**config.mk**
```make
export PLATFORM = asap7
export DESIGN_NAME = pong_frame_loader
export DESIGN_NICKNAME = d
export VERILOG_FILES = /design/src/rtl/pong_npx_pkg.sv /design/src/rtl/npx_color_map.sv /design/src/rtl/pong_frame_loader.sv
export SDC_FILE = /design/constraint.sdc
export NUM_CORES = 1
export LEC_CHECK = 0
export BUFFER_PORTS_ARGS = -buffer_cell BUFx2_ASAP7_75t_R
export CAP_MARGIN = 20
export CORE_ASPECT_RATIO = 2
export CORE_MARGIN = 1
export CORE_UTILIZATION = 40
export CORNER = TC
export CTS_BUF_LIST = BUFx8_ASAP7_75t_R
export DETAILED_ROUTE_END_ITERATION = 16
export PLACE_DENSITY_LB_ADDON = 0.08
export SLEW_MARGIN = 40
export SYNTH_ARGS = -nofsm -noshare
export SYNTH_HDL_FRONTEND = slang
export SYNTH_SLANG_ARGS = --single-unit
export TNS_END_PERCENT = 20
```
**constraint.sdc**
```tcl
# times in ps, capacitances in fF
create_clock -name CLOCK_50 -period 420 [get_ports CLOCK_50]
set_input_delay 105 -clock CLOCK_50 [delete_from_list [all_inputs] [get_ports CLOCK_50]]
set_output_delay 105 -clock CLOCK_50 [all_outputs]
set_load 0.5 [all_outputs]
```
**src/rtl/pong_npx_pkg.sv**
```systemverilog
// Shared definitions for the Pong frame loader feeding the NeoPixel controller.
// Holds the strand geometry, colour levels and the loader state encoding.
// Optional feature macro used by the importing files: FRAME_TRAIL_EN.
package pong_npx_pkg;

   localparam int unsigned NUM_NPX = 17;
   localparam int unsigned PIX_W   = $clog2(NUM_NPX);

   localparam logic [7:0] BALL_RED  = 8'hFF;
   localparam logic [7:0] PAD_ON    = 8'h40;
   localparam logic [7:0] PAD_DIM   = 8'h04;
   localparam logic [7:0] TRAIL_RED = 8'h20;

   // Right paddle index, and the out-of-range value meaning "no previous ball".
   localparam logic [PIX_W-1:0] LAST_PIX = PIX_W'(NUM_NPX - 1);
   localparam logic [PIX_W-1:0] NO_PREV  = PIX_W'(NUM_NPX);

   typedef enum logic [1:0] {
      StIdle,
      StLoad,
      StGo,
      StWaitAck
   } loader_state_t;

endpackage

```
**src/rtl/npx_color_map.sv**
```systemverilog
// Pure combinational colour lookup for one pixel of a Pong frame.
// Ports:
//   idx        pixel being loaded
//   snap_ball  snapshot ball position (>= NUM_NPX means no ball)
//   snap_pad_l left paddle activity snapshot
//   snap_pad_r right paddle activity snapshot
//   prev_pos   ball position of the previous frame (only with FRAME_TRAIL_EN)
//   red/green/blue  colour for idx; green is always zero
// Priority: ball, then paddles, then trail (FRAME_TRAIL_EN), else dark.
module npx_color_map
   import pong_npx_pkg::*;
(
   input  logic [PIX_W-1:0] idx,
   input  logic [PIX_W-1:0] snap_ball,
   input  logic             snap_pad_l,
   input  logic             snap_pad_r,
`ifdef FRAME_TRAIL_EN
   input  logic [PIX_W-1:0] prev_pos,
`endif
   output logic [7:0]       red,
   output logic [7:0]       green,
   output logic [7:0]       blue
);

   always_comb begin
      red   = 8'h00;
      green = 8'h00;
      blue  = 8'h00;
      if (idx == snap_ball) begin
         red = BALL_RED;
      end else if (idx == '0) begin
         blue = snap_pad_l ? PAD_ON : PAD_DIM;
      end else if (idx == LAST_PIX) begin
         blue = snap_pad_r ? PAD_ON : PAD_DIM;
`ifdef FRAME_TRAIL_EN
      // Trail never lands on a paddle; idx != snap_ball already excludes the ball.
      end else if (idx == prev_pos && prev_pos != '0 && prev_pos < LAST_PIX) begin
         red = TRAIL_RED;
`endif
      end
   end

endmodule

```
**src/rtl/pong_frame_loader.sv**
```systemverilog
// Converts the Pong game state into a full strand of pixel loads plus one go
// strobe for the NeoPixel controller, honouring its ready handshake.
// Ports:
//   CLOCK_50, reset_n   clock and asynchronous active-low reset
//   update              one-cycle frame request (coalesced while busy)
//   ball_pos            ball pixel, >= NUM_NPX means no ball
//   pad_l_act/pad_r_act paddle highlight bits
//   ready               controller accepts load/go while high
//   red/green/blue      colour of the current load
//   pixel               index of the current load
//   load, go            controller strobes
//   busy                frame in flight or request pending
//   frames_sent         number of go pulses, wrapping
// Macro FRAME_TRAIL_EN adds a dim trail at the previous frame's ball position.
module pong_frame_loader
   import pong_npx_pkg::*;
(
   input  logic             CLOCK_50,
   input  logic             reset_n,
   input  logic             update,
   input  logic [PIX_W-1:0] ball_pos,
   input  logic             pad_l_act,
   input  logic             pad_r_act,
   input  logic             ready,
   output logic [7:0]       red,
   output logic [7:0]       green,
   output logic [7:0]       blue,
   output logic [PIX_W-1:0] pixel,
   output logic             load,
   output logic             go,
   output logic             busy,
   output logic [15:0]      frames_sent
);

   loader_state_t    state_q, state_d;
   logic [PIX_W-1:0] idx_q, idx_d;
   logic [PIX_W-1:0] snap_ball_q, snap_ball_d;
   logic             snap_l_q, snap_l_d;
   logic             snap_r_q, snap_r_d;
   logic             pending_q, pending_d;
   logic [15:0]      frames_q, frames_d;
`ifdef FRAME_TRAIL_EN
   logic [PIX_W-1:0] prev_q, prev_d;
`endif

   logic       in_load;
   logic [7:0] map_red, map_green, map_blue;

   npx_color_map u_color_map (
      .idx        (idx_q),
      .snap_ball  (snap_ball_q),
      .snap_pad_l (snap_l_q),
      .snap_pad_r (snap_r_q),
`ifdef FRAME_TRAIL_EN
      .prev_pos   (prev_q),
`endif
      .red        (map_red),
      .green      (map_green),
      .blue       (map_blue)
   );

   always_comb begin
      state_d     = state_q;
      idx_d       = idx_q;
      snap_ball_d = snap_ball_q;
      snap_l_d    = snap_l_q;
      snap_r_d    = snap_r_q;
      frames_d    = frames_q;
      // Any number of requests collapse into this one flag.
      pending_d   = pending_q | update;
`ifdef FRAME_TRAIL_EN
      prev_d      = prev_q;
`endif
      load        = 1'b0;
      go          = 1'b0;
      pixel       = '0;
      in_load     = 1'b0;

      unique case (state_q)
         StIdle: begin
            if ((pending_q | update) & ready) begin
               snap_ball_d = ball_pos;
               snap_l_d    = pad_l_act;
               snap_r_d    = pad_r_act;
               idx_d       = '0;
               pending_d   = 1'b0;
               state_d     = StLoad;
            end
         end
         StLoad: begin
            in_load = 1'b1;
            load    = ready;
            pixel   = idx_q;
            // A low ready pauses the sweep in place rather than restarting it.
            if (ready) begin
               if (idx_q == LAST_PIX) begin
                  idx_d   = '0;
                  state_d = StGo;
               end else begin
                  idx_d = idx_q + PIX_W'(1);
               end
            end
         end
         StGo: begin
            go = ready;
            if (ready) begin
               frames_d = frames_q + 16'd1;
`ifdef FRAME_TRAIL_EN
               prev_d   = snap_ball_q;
`endif
               state_d  = StWaitAck;
            end
         end
         StWaitAck: begin
            // Ready must drop first so a stale high ready cannot launch a frame.
            if (!ready) begin
               state_d = StIdle;
            end
         end
         default: state_d = StIdle;
      endcase
   end

   always_ff @(posedge CLOCK_50 or negedge reset_n) begin
      if (!reset_n) begin
         state_q     <= StIdle;
         idx_q       <= '0;
         snap_ball_q <= '0;
         snap_l_q    <= 1'b0;
         snap_r_q    <= 1'b0;
         pending_q   <= 1'b0;
         frames_q    <= 16'd0;
`ifdef FRAME_TRAIL_EN
         prev_q      <= NO_PREV;
`endif
      end else begin
         state_q     <= state_d;
         idx_q       <= idx_d;
         snap_ball_q <= snap_ball_d;
         snap_l_q    <= snap_l_d;
         snap_r_q    <= snap_r_d;
         pending_q   <= pending_d;
         frames_q    <= frames_d;
`ifdef FRAME_TRAIL_EN
         prev_q      <= prev_d;
`endif
      end
   end

   assign red         = in_load ? map_red   : 8'h00;
   assign green       = in_load ? map_green : 8'h00;
   assign blue        = in_load ? map_blue  : 8'h00;
   assign busy        = (state_q != StIdle) | pending_q;
   assign frames_sent = frames_q;

endmodule
```
==> metrics, run 1 <==
Crit. Startpoint state_q[0]$_DFFE_PN0P_; Avg Synthesized Cell Area 0.135 µm²; min-delay src frames_sent[15]$_DFFE_PN0P_; die area around 100 µm²; post-CTS setup buffers 0; measured slew at the worst slew-check pin between 100 and 150 ps; # DRC 0; Critical Path Source Type flip-flop; CP endpoint kind primary output; CP max FO 13; run status complete, no violations; Post-DP HPWL between 300 and 400 µm; synth unique cells 24; Via Count approximately 1800; worst-case clock buffer depth 2; total wire length approximately 480 µm; worst r2r path cells 5; GRT Overall Usage 0.0597; Tcrit/Tclk final 0.940; post-CTS sizing 0; Seq. cell area 11.8 µm²; WP data required 315 ps; Final TNS setup 0 ps; vias in the first global route roughly 1800; worst setup margin 25.2 ps; TritonCTS Buffers 5; RSZ-0062 raised after global routing false; # rows approximately 40; Post-synth ARST share 1.00; Fillers around 370; CTS tree done; layout cell share with drive strength beyond 1 0.360; final setup fails 0; PortBufs between 40 and 50; Ports 59; Area Overhead vs Synth 26.3%; Wirelength per Cell 1.39 µm; Clock Latency Late Sink 47 ps; core area between 60 and 70 µm²; largest net degree at the start of global routing 32; maxcap violations 0; Worst R2R Setup Slack ~83 ps; clock sinks 31; Worst Clk Skew approximately 1.9 ps; area occupied by multi-input gates around 11 µm²; Clock transition at path regs approximately 14 ps; Worst EP arrival approximately 290 ps; flops & latches, synth 31; hold_buf cts 0; Final Util 0.524; synth warn 1; Initial Util 0.415; Syn Inst Count approximately 190; GPL Wtd Cong 0.514; Die Ht 13.4 µm; Top FF cell, synth DFFASRHQNx1; Period minus WS final 395 ps; Power Density approximately 13000 nW/µm²; relative slew slack 0.569; placed cells approximately 340; register area share after synthesis 0.455; Cell Area, Synth around 26 µm²; Hold Path Sink frames_sent[15]$_DFFE_PN0P_; Slew Limit Fails 0; Chip Width slightly below 8 µm; hold path cells 2; ANT nets after route 0; Final Hold Viols 0; global route total overflow 0; Inserted Diodes 0; dpl ws a little under 60 ps; R2R Path Start state_q[0]$_DFFE_PN0P_; Non-Filler Instances about 340; worst setup path category reg2out; leakage 21.3 nW; Final #Nets about 270; vias per inst 5.13; # H-tree levels 2; Root Driver BUFx8; Iteration-0 DRC Markers 6; Max IR drop VDD 0.00652 V; first-pass GRT wire length about 770 µm; fmax ~2.5 GHz; R2R Path End frames_sent[11]$_DFFE_PN0P_; total iterations of the first detailed-routing run 2; Hold Path Class reg2reg; Pwr Total around 0.42 mW
[report_power, final]
part	internal (mW)	total (mW)	switching, mW	leakage, nW
clock	0.0498	0.0825	0.0326	1.56
sequential	0.122	0.154	0.0319	5.62
combinational	0.105	0.183	0.0781	14.2
total	0.277	0.420	0.143	21.3
[Yosys cell counts (4+ instances only)]
cell,n,share of area
AND2x2,10,0.034
OR3x1,9,0.030
XNOR2x2,9,0.056
AND3x1,13,0.044
OR2x2,6,0.020
DFFASRHQNx1,31,0.46
NAND2x1,9,0.030
XOR2x2,5,0.031
OA21x2,10,0.040
OAI21x1,6,0.027
AO21x1,11,0.037
OR5x1,4,0.018
BUFx2,25,0.071
INVx1,29,0.049
[registers in the layout, summed over array words and instances (netlist names)]
signal / count
frames_sent: 16
idx_q: 5
pending_q: 1
snap_ball_q: 5
snap_l_q: 1
snap_r_q: 1
state_q: 2
[layout make-up]
cell class	count	share of cell area
Tap cell	82	0.0733
Sequential cell	31	0.360
Clock buffer	6	0.0322
Multi-Input combinational cell	102	0.328
Clock inverter	2	0.00403
Inverter	30	0.0407
Timing Repair Buffer	45	0.101
Tie cell	45	0.0604
[through the flow]
step                hold WS (ps)  instance area [µm²]
floorplan                   64.6                 27.7
global placement            65.8                 31.4
detailed placement          66.7                 31.4
CTS                         66.8                 32.6
global route                69.9                 32.6
finish                      65.7                 32.6
[layout by cell type (no fill, tap or decap)]
cell / n
AND2x2: 10
OAI21x1: 6
NOR2x1: 2
XOR2x2: 5
NAND2x1: 9
OR3x1: 9
BUFx8: 6
AO32x1: 1
XNOR2x1: 2
AND5x1: 2
BUFx3: 1
OR4x1: 1
AND4x1: 2
BUFx2: 44
INVx3: 1
AND3x1: 13
XNOR2x2: 9
TIELOx1: 14
AO21x1: 11
INVx2: 2
INVx1: 29
OR2x2: 6
DFFASRHQNx1: 31
TIEHIx1: 31
OA21x2: 10
OR5x1: 4
[metal layers]
metal  share of wire  vias to the layer above  GRT usage  routed length, µm
M7                 0                        -          0                  0
M6                 0                        0          0                  0
M5             0.061                        0     0.0331                 29
M4             0.077                       43     0.0272                 37
M3              0.57                       92      0.137                274
M2              0.28                      943     0.0914                136
M1                 -                      680          -                  -
[how the worst max path moves through the flow]
| stage | end |
|---|---|
| floorplan | frames_sent[15]$_DFFE_PN0P_ |
| global placement | frames_sent[15]$_DFFE_PN0P_ |
| detailed placement | frames_sent[15]$_DFFE_PN0P_ |
| CTS | blue[2] |
| global route | blue[2] |
| finish | blue[6] |
[logic make-up (layout without fill, tap and decap cells)]
kind of cell,count (synthesis),after routing,synth area share
buffers and inverters,56,83,0.128
XOR/XNOR,16,16,0.101
AND/OR/NAND/NOR,58,58,0.205
flip-flops,31,31,0.455
other,2,45,0.00339
AO/OA/AOI/OAI,28,28,0.108
[worst max-delay path, stage by stage, from the launching register on]
cell and delay [ps]:
DFFASRHQNx1 76, INVx1 55, AND2x2 43, AND3x1 29, AND2x2 20, BUFx2 17
No activity file was read; power rests on OpenSTA's default activity.
==> inputs of run 2 (changes only) <==
- CELL_PAD_IN_SITES_DETAIL_PLACEMENT: not set -> 0
- CELL_PAD_IN_SITES_GLOBAL_PLACEMENT: not set -> 1
- clock period: 420 -> 450 ps (I/O delays scaled with it)
==> metrics, run 2 (synthesized netlist as in run 1, its figures left out) <==
run status complete, no violations; Ports 59 (unchanged); Initial Util 0.415 (unchanged); # DRC 0 (unchanged); hold path cells 2 (unchanged); Iteration-0 DRC Markers 25 (+19); die area 103 µm² (unchanged); Die Ht 13.4 µm (unchanged); measured slew at the worst slew-check pin 138 ps (+0.285 ps); M3 routed WL 275 µm (+0.36%); maxcap violations 0 (unchanged); sw frac 0.338 (-0.00198); GRT Overall Usage 0.0632 (+0.00346); Post-DP HPWL 400 µm (+4.7%); Root Driver BUFx8; placed cells 334 (-0.30%); vias per inst 5.15 (+0.41%); final setup fails 0 (unchanged); R2R Path End frames_sent[11]$_DFFE_PN0P_; first-pass GRT wire length 806 µm (+4.9%); slowest CP cell DFFASRHQNx1; post-CTS sizing 0 (unchanged); min-delay src frames_sent[15]$_DFFE_PN0P_; area occupied by multi-input gates 10.7 µm² (unchanged); worst-case clock buffer depth 2 (unchanged); clock sinks 31 (unchanged); logic gate share of total power 0.426 (-0.011); CP max FO 13 (unchanged); commonest non-fill, non-tap cell in the layout BUFx2; Largest stage delay, worst path 77 ps (about the same); Final TNS setup 0 ps (unchanged); PortBufs 44 (unchanged); Max IR drop VDD 0.00500 V (-23%); Clock transition at path regs 14 ps (about the same); Sw Pwr 0.131 mW (-8.2%); ANT nets after route 0 (unchanged); leakage 21.1 nW (-1.2%); Pwr Total 0.387 mW (-7.7%); # rows 41 (unchanged); post-CTS setup buffers 0 (unchanged); max reg flops 16 (unchanged); Worst EP arrival 296 ps (+6 ps); GPL Wtd Cong 0.500 (-2.7%); Chip Width 7.68 µm (unchanged); crit-path most repeated cell AND2x2; CTS tree done; total wire length 497 µm (+4.0%); TritonCTS Buffers 5 (unchanged); Power Density 11900 nW/µm² (-7.2%); Final #Nets 270 (-0.37%); hold_buf cts 0 (unchanged); # H-tree levels 2 (unchanged); M4 routed WL 44 µm (+19%); Period minus WS final about 400 ps; Critical Path Source Type flip-flop; fmax approximately 2.4 GHz; vias in the first global route 1790 (+1.9%); most frequent cells in the layout BUFx2 (44), DFFASRHQNx1 (31), TIEHIx1 (31); Hold Path Class reg2reg; Seq. cell area 11.8 µm² (unchanged); Clock Latency Late Sink 47 ps (about the same); Wirelength per Cell 1.46 µm (+4.6%); Inserted Diodes 0 (unchanged); Area Overhead vs Synth 25.6%; Hold Path Sink frames_sent[15]$_DFFE_PN0P_; core area 62.2 µm² (unchanged); R2R Path Start state_q[0]$_DFFE_PN0P_; Fillers 391 (+6.5%); Slew Limit Fails 0 (unchanged); layout cell share with drive strength beyond 1 0.355 (-0.00494); WP data required 338 ps (+23 ps); uppermost routed layer M5; RSZ-0062 raised after global routing false; worst setup path category reg2out; Clock power frac 0.191 (-0.006); Flop pwr share 0.383 (+0.017); CP endpoint kind primary output; global route total overflow 0 (unchanged); Worst R2R Setup Slack 106 ps (+23 ps); total iterations of the first detailed-routing run 2 (unchanged); Via Count 1755 (-0.17%); Non-Filler Instances 341 (-0.58%); Final Hold Viols 0 (unchanged); Power Internal 0.256 mW (-7.4%); largest net degree at the start of global routing 32 (unchanged); worst r2r path cells 5 (unchanged); Worst Clk Skew 1.83 ps (-0.0222 ps); M2 Wirelength 147 µm (+8.1%); Tcrit/Tclk final 0.908; relative slew slack 0.568 (-0.000892); CP Cell Sequence INVx1 > AND2x2 > AND3x1 > AND2x2 > BUFx2
run 2: how the worst max path moves through the flow:
stage / start / endpoint / depth (start not counted)
floorplan: ready / frames_sent[15]$_DFFE_PN0P_ / 6
global route: state_q[0]$_DFFE_PN0P_ / blue[6] / 5
detailed placement: ready / frames_sent[15]$_DFFE_PN0P_ / 6
global placement: ready / frames_sent[15]$_DFFE_PN0P_ / 6
CTS: state_q[0]$_DFFE_PN0P_ / blue[6] / 5
finish: state_q[0]$_DFFE_PN0P_ / blue[6] / 5
run 2: worst max-delay path, delay by kind of cell, from the launching register on:
kind | cells | cell delay (ps)
DFF | 1 | 77
and+or+nand+nor | 3 | 95
buffers and inverters | 2 | 76
run 2: power groups by stage:
stage / Sequential (mW) / Combinational, mW / Clock, mW
CTS: 0.149 / 0.167 / 0.0752
global route: 0.151 / 0.174 / 0.0783
floorplan: 0.140 / 0.139 / 0
detailed placement: 0.150 / 0.166 / 0
finish: 0.148 / 0.165 / 0.0738
global placement: 0.150 / 0.166 / 0
run 2: layout make-up:
type | count | area share
Multi-Input combinational cell | 102 | 0.329
Tie cell | 45 | 0.0607
Inverter | 30 | 0.0409
Clock inverter | 1 | 0.00180
Timing Repair Buffer | 44 | 0.0989
Clock buffer | 6 | 0.0324
Sequential cell | 31 | 0.362
Tap cell | 82 | 0.0737
run 2: metal layers:
metal,GRT usage,vias to the layer above
M1,-,676
M3,0.140,90
M5,0.0323,0
M6,0,0
M4,0.0329,34
M2,0.101,955
M7,0,-
run 2: stage by stage:
step                cell area [µm²]  hold slack [ps]   util  worst slack, ps
floorplan                      27.7             64.6      -              111
global placement               31.3             65.5  0.504             86.5
detailed placement             31.3             65.9  0.504             82.9
CTS                            32.4             66.1  0.522             42.3
global route                   32.4             68.7  0.522             28.4
finish                         32.4             65.2  0.522             41.3
==> inputs of run 3 (changes only) <==
--- a/config.mk
+++ b/config.mk
@@ -10,5 +10,5 @@
 export CELL_PAD_IN_SITES_DETAIL_PLACEMENT = 0
 export CELL_PAD_IN_SITES_GLOBAL_PLACEMENT = 1
-export CORE_ASPECT_RATIO = 2
+export CORE_ASPECT_RATIO = 0.9
 export CORE_MARGIN = 1
 export CORE_UTILIZATION = 40
@@ -16,4 +16,5 @@
 export CTS_BUF_LIST = BUFx8_ASAP7_75t_R
 export DETAILED_ROUTE_END_ITERATION = 16
+export HOLD_SLACK_MARGIN = 6.0
 export PLACE_DENSITY_LB_ADDON = 0.08
 export SLEW_MARGIN = 40
==> constraint.sdc (replaced) <==
# times in ps, capacitances in fF
create_clock -name CLOCK_50 -period 450 [get_ports CLOCK_50]
set_input_delay 90 -clock CLOCK_50 [delete_from_list [all_inputs] [get_ports CLOCK_50]]
set_output_delay 90 -clock CLOCK_50 [all_outputs]
set_load 0.5 [all_outputs]
==> metrics, run 3 (synthesized netlist as in run 1, its figures left out) <==
Chip Width 10.5 µm (+36%); Fillers 345 (-12%); area occupied by multi-input gates 10.7 µm² (unchanged); Initial Util 0.420 (+0.00513); PortBufs 44 (unchanged); hold_buf cts 0 (unchanged); Clock Latency Late Sink 47 ps (about the same); CP Cell Sequence INVx1 > AND2x2 > AND3x1 > AND2x2 > BUFx2; CP bufs+invs 2 (unchanged); TritonCTS Buffers 5 (unchanged); fmax 2.64 GHz (+7.8%); # rows 27 (-34%); dpl ws 106 ps (+23.3 ps); Global Route M3 Usage 0.0975 (-0.0428); Period minus WS final 379 ps (-29.5 ps); max reg flops 16 (unchanged); Worst EP arrival 289 ps (-7 ps); Ports 59 (unchanged); relative slew slack 0.580 (+0.0112); ANT nets after route 0 (unchanged); Hold Path Class in2async; CP max FO 13 (unchanged); vias in the first global route 1683 (-6.0%); Post-DP HPWL 353 µm (-12%); worst r2r path cells 5 (unchanged); CP endpoint kind primary output; # H-tree levels 2 (unchanged); core area 61.4 µm² (-1.2%); total iterations of the first detailed-routing run 3 (+1); post-CTS setup buffers 0 (unchanged); CTS tree done; Final #Nets 270 (unchanged); first-pass GRT wire length 744 µm (-7.7%); Area Overhead vs Synth 23.3%; Critical Path Source Type flip-flop; total wire length 450 µm (-9.5%); # DRC 0 (unchanged); GRT Overall Usage 0.0583 (-0.00487); Wirelength per Cell 1.43 µm (-1.7%); vias per inst 5.60 (+8.8%); M4 routed WL 51 µm (+16%); largest net degree at the start of global routing 32 (unchanged); crit-path most repeated cell AND2x2; Largest stage delay, worst path 76 ps (about the same); M4 usage 0.0313 (-0.00161); grt peak-use layer M2; worst setup path category reg2out; worst-case clock buffer depth 2 (unchanged); Slew Limit Fails 0 (unchanged); leakage 21.4 nW (+1.4%); Root Driver BUFx8; commonest non-fill, non-tap cell in the layout BUFx2; Tcrit/Tclk final 0.843 (-0.0655); clock sinks 31 (unchanged); most frequent cells in the layout BUFx2 (44), DFFASRHQNx1 (31), TIEHIx1 (31); final setup fails 0 (unchanged); Final TNS setup 0 ps (unchanged); CP top delay family simple AND/OR/NAND/NOR gates; Via Count 1759 (+0.23%); Worst Clk Skew 2.59 ps (+0.758 ps); Power Density 12400 nW/µm² (+4.1%); Seq. cell area 11.8 µm² (unchanged); die area 101 µm² (-1.9%); maxcap violations 0 (unchanged); Iteration-0 DRC Markers 28 (+12%); Global Route M2 Usage 0.134 (+0.0324); post-CTS sizing 0 (unchanged); measured slew at the worst slew-check pin 135 ps (-3.57 ps); M2 Wirelength 191 µm (+30%); Max IR drop VDD 0.00267 V (-47%); layout cell share with drive strength beyond 1 0.358 (+0.00248); WP data required 360 ps (+22 ps); Final Hold Viols 0 (unchanged); Die Ht 9.62 µm (-28%); RSZ-0062 raised after global routing false; Crit path depth 5 (unchanged); GPL Wtd Cong 0.515 (+3.0%); Clock transition at path regs 15 ps (+2 ps); slowest CP cell DFFASRHQNx1; Inserted Diodes 0 (unchanged); run status complete, no violations; M3 routed WL 182 µm (-34%); worst setup margin 70.8 ps (+29.5 ps); global route total overflow 0 (unchanged)
-- run 3: changes by cell type in the layout (fill, tap and decap cells not counted) --
cell,change
BUFx8,+1
INVx2,-1
INVx4,+1
-- run 3: per-layer routing --
| metal | part of all wire | vias up |
|---|---|---|
| M7 | 0 | - |
| M6 | 0 | 0 |
| M5 | 0.053 | 0 |
| M4 | 0.11 | 33 |
| M3 | 0.40 | 109 |
| M2 | 0.42 | 938 |
| M1 | - | 679 |
-- run 3: area by class of cell --
| type | instances | share of cell area |
|---|---|---|
| flip-flops and latches | 31 | 0.369 |
| multi-input cells | 102 | 0.336 |
| repair buffers | 44 | 0.101 |
| tie cells | 45 | 0.0618 |
| well taps | 54 | 0.0495 |
| inverters | 30 | 0.0417 |
| clock buffers | 7 | 0.0385 |
| clock inverters | 1 | 0.00275 |
-- run 3: path summary, 6_finish.rpt --
check                                            startpoint                     endpoint  slack, ps
worst max register to register       state_q[0]$_DFFE_PN0P_  frames_sent[11]$_DFFE_PN0P_        110
max in group asynchronous                           reset_n         snap_l_q$_DFFE_PN0P_        356
worst max-delay path                 state_q[0]$_DFFE_PN0P_                      blue[2]         71
worst min-delay path                                reset_n   frames_sent[6]$_DFFE_PN0P_         63
worst min register to register  frames_sent[15]$_DFFE_PN0P_  frames_sent[15]$_DFFE_PN0P_         65
min in group CLOCK_50           frames_sent[15]$_DFFE_PN0P_  frames_sent[15]$_DFFE_PN0P_         65
-- run 3: power by group --
group          switching [mW]  internal [mW]  leakage, nW
combinational          0.0672         0.0969         14.0
sequential             0.0337          0.114         5.62
clock                  0.0304         0.0536         1.77
-- run 3: per-stage QoR --
stage / power [mW] / cell area, µm² / util / hold slack [ps] / std cells
6_report: 0.395 / 31.8 / 0.518 / 62.6 / 314
5_1_grt: 0.412 / 31.8 / 0.518 / 64.6 / 314
4_1_cts: 0.398 / 31.8 / 0.518 / 65.0 / 314
3_5_place_dp: 0.314 / 30.5 / 0.497 / 66.4 / 306
3_3_place_gp: 0.314 / 30.5 / 0.497 / 65.9 / 306
2_1_floorplan: 0.279 / 27.7 / - / 64.6 / 234
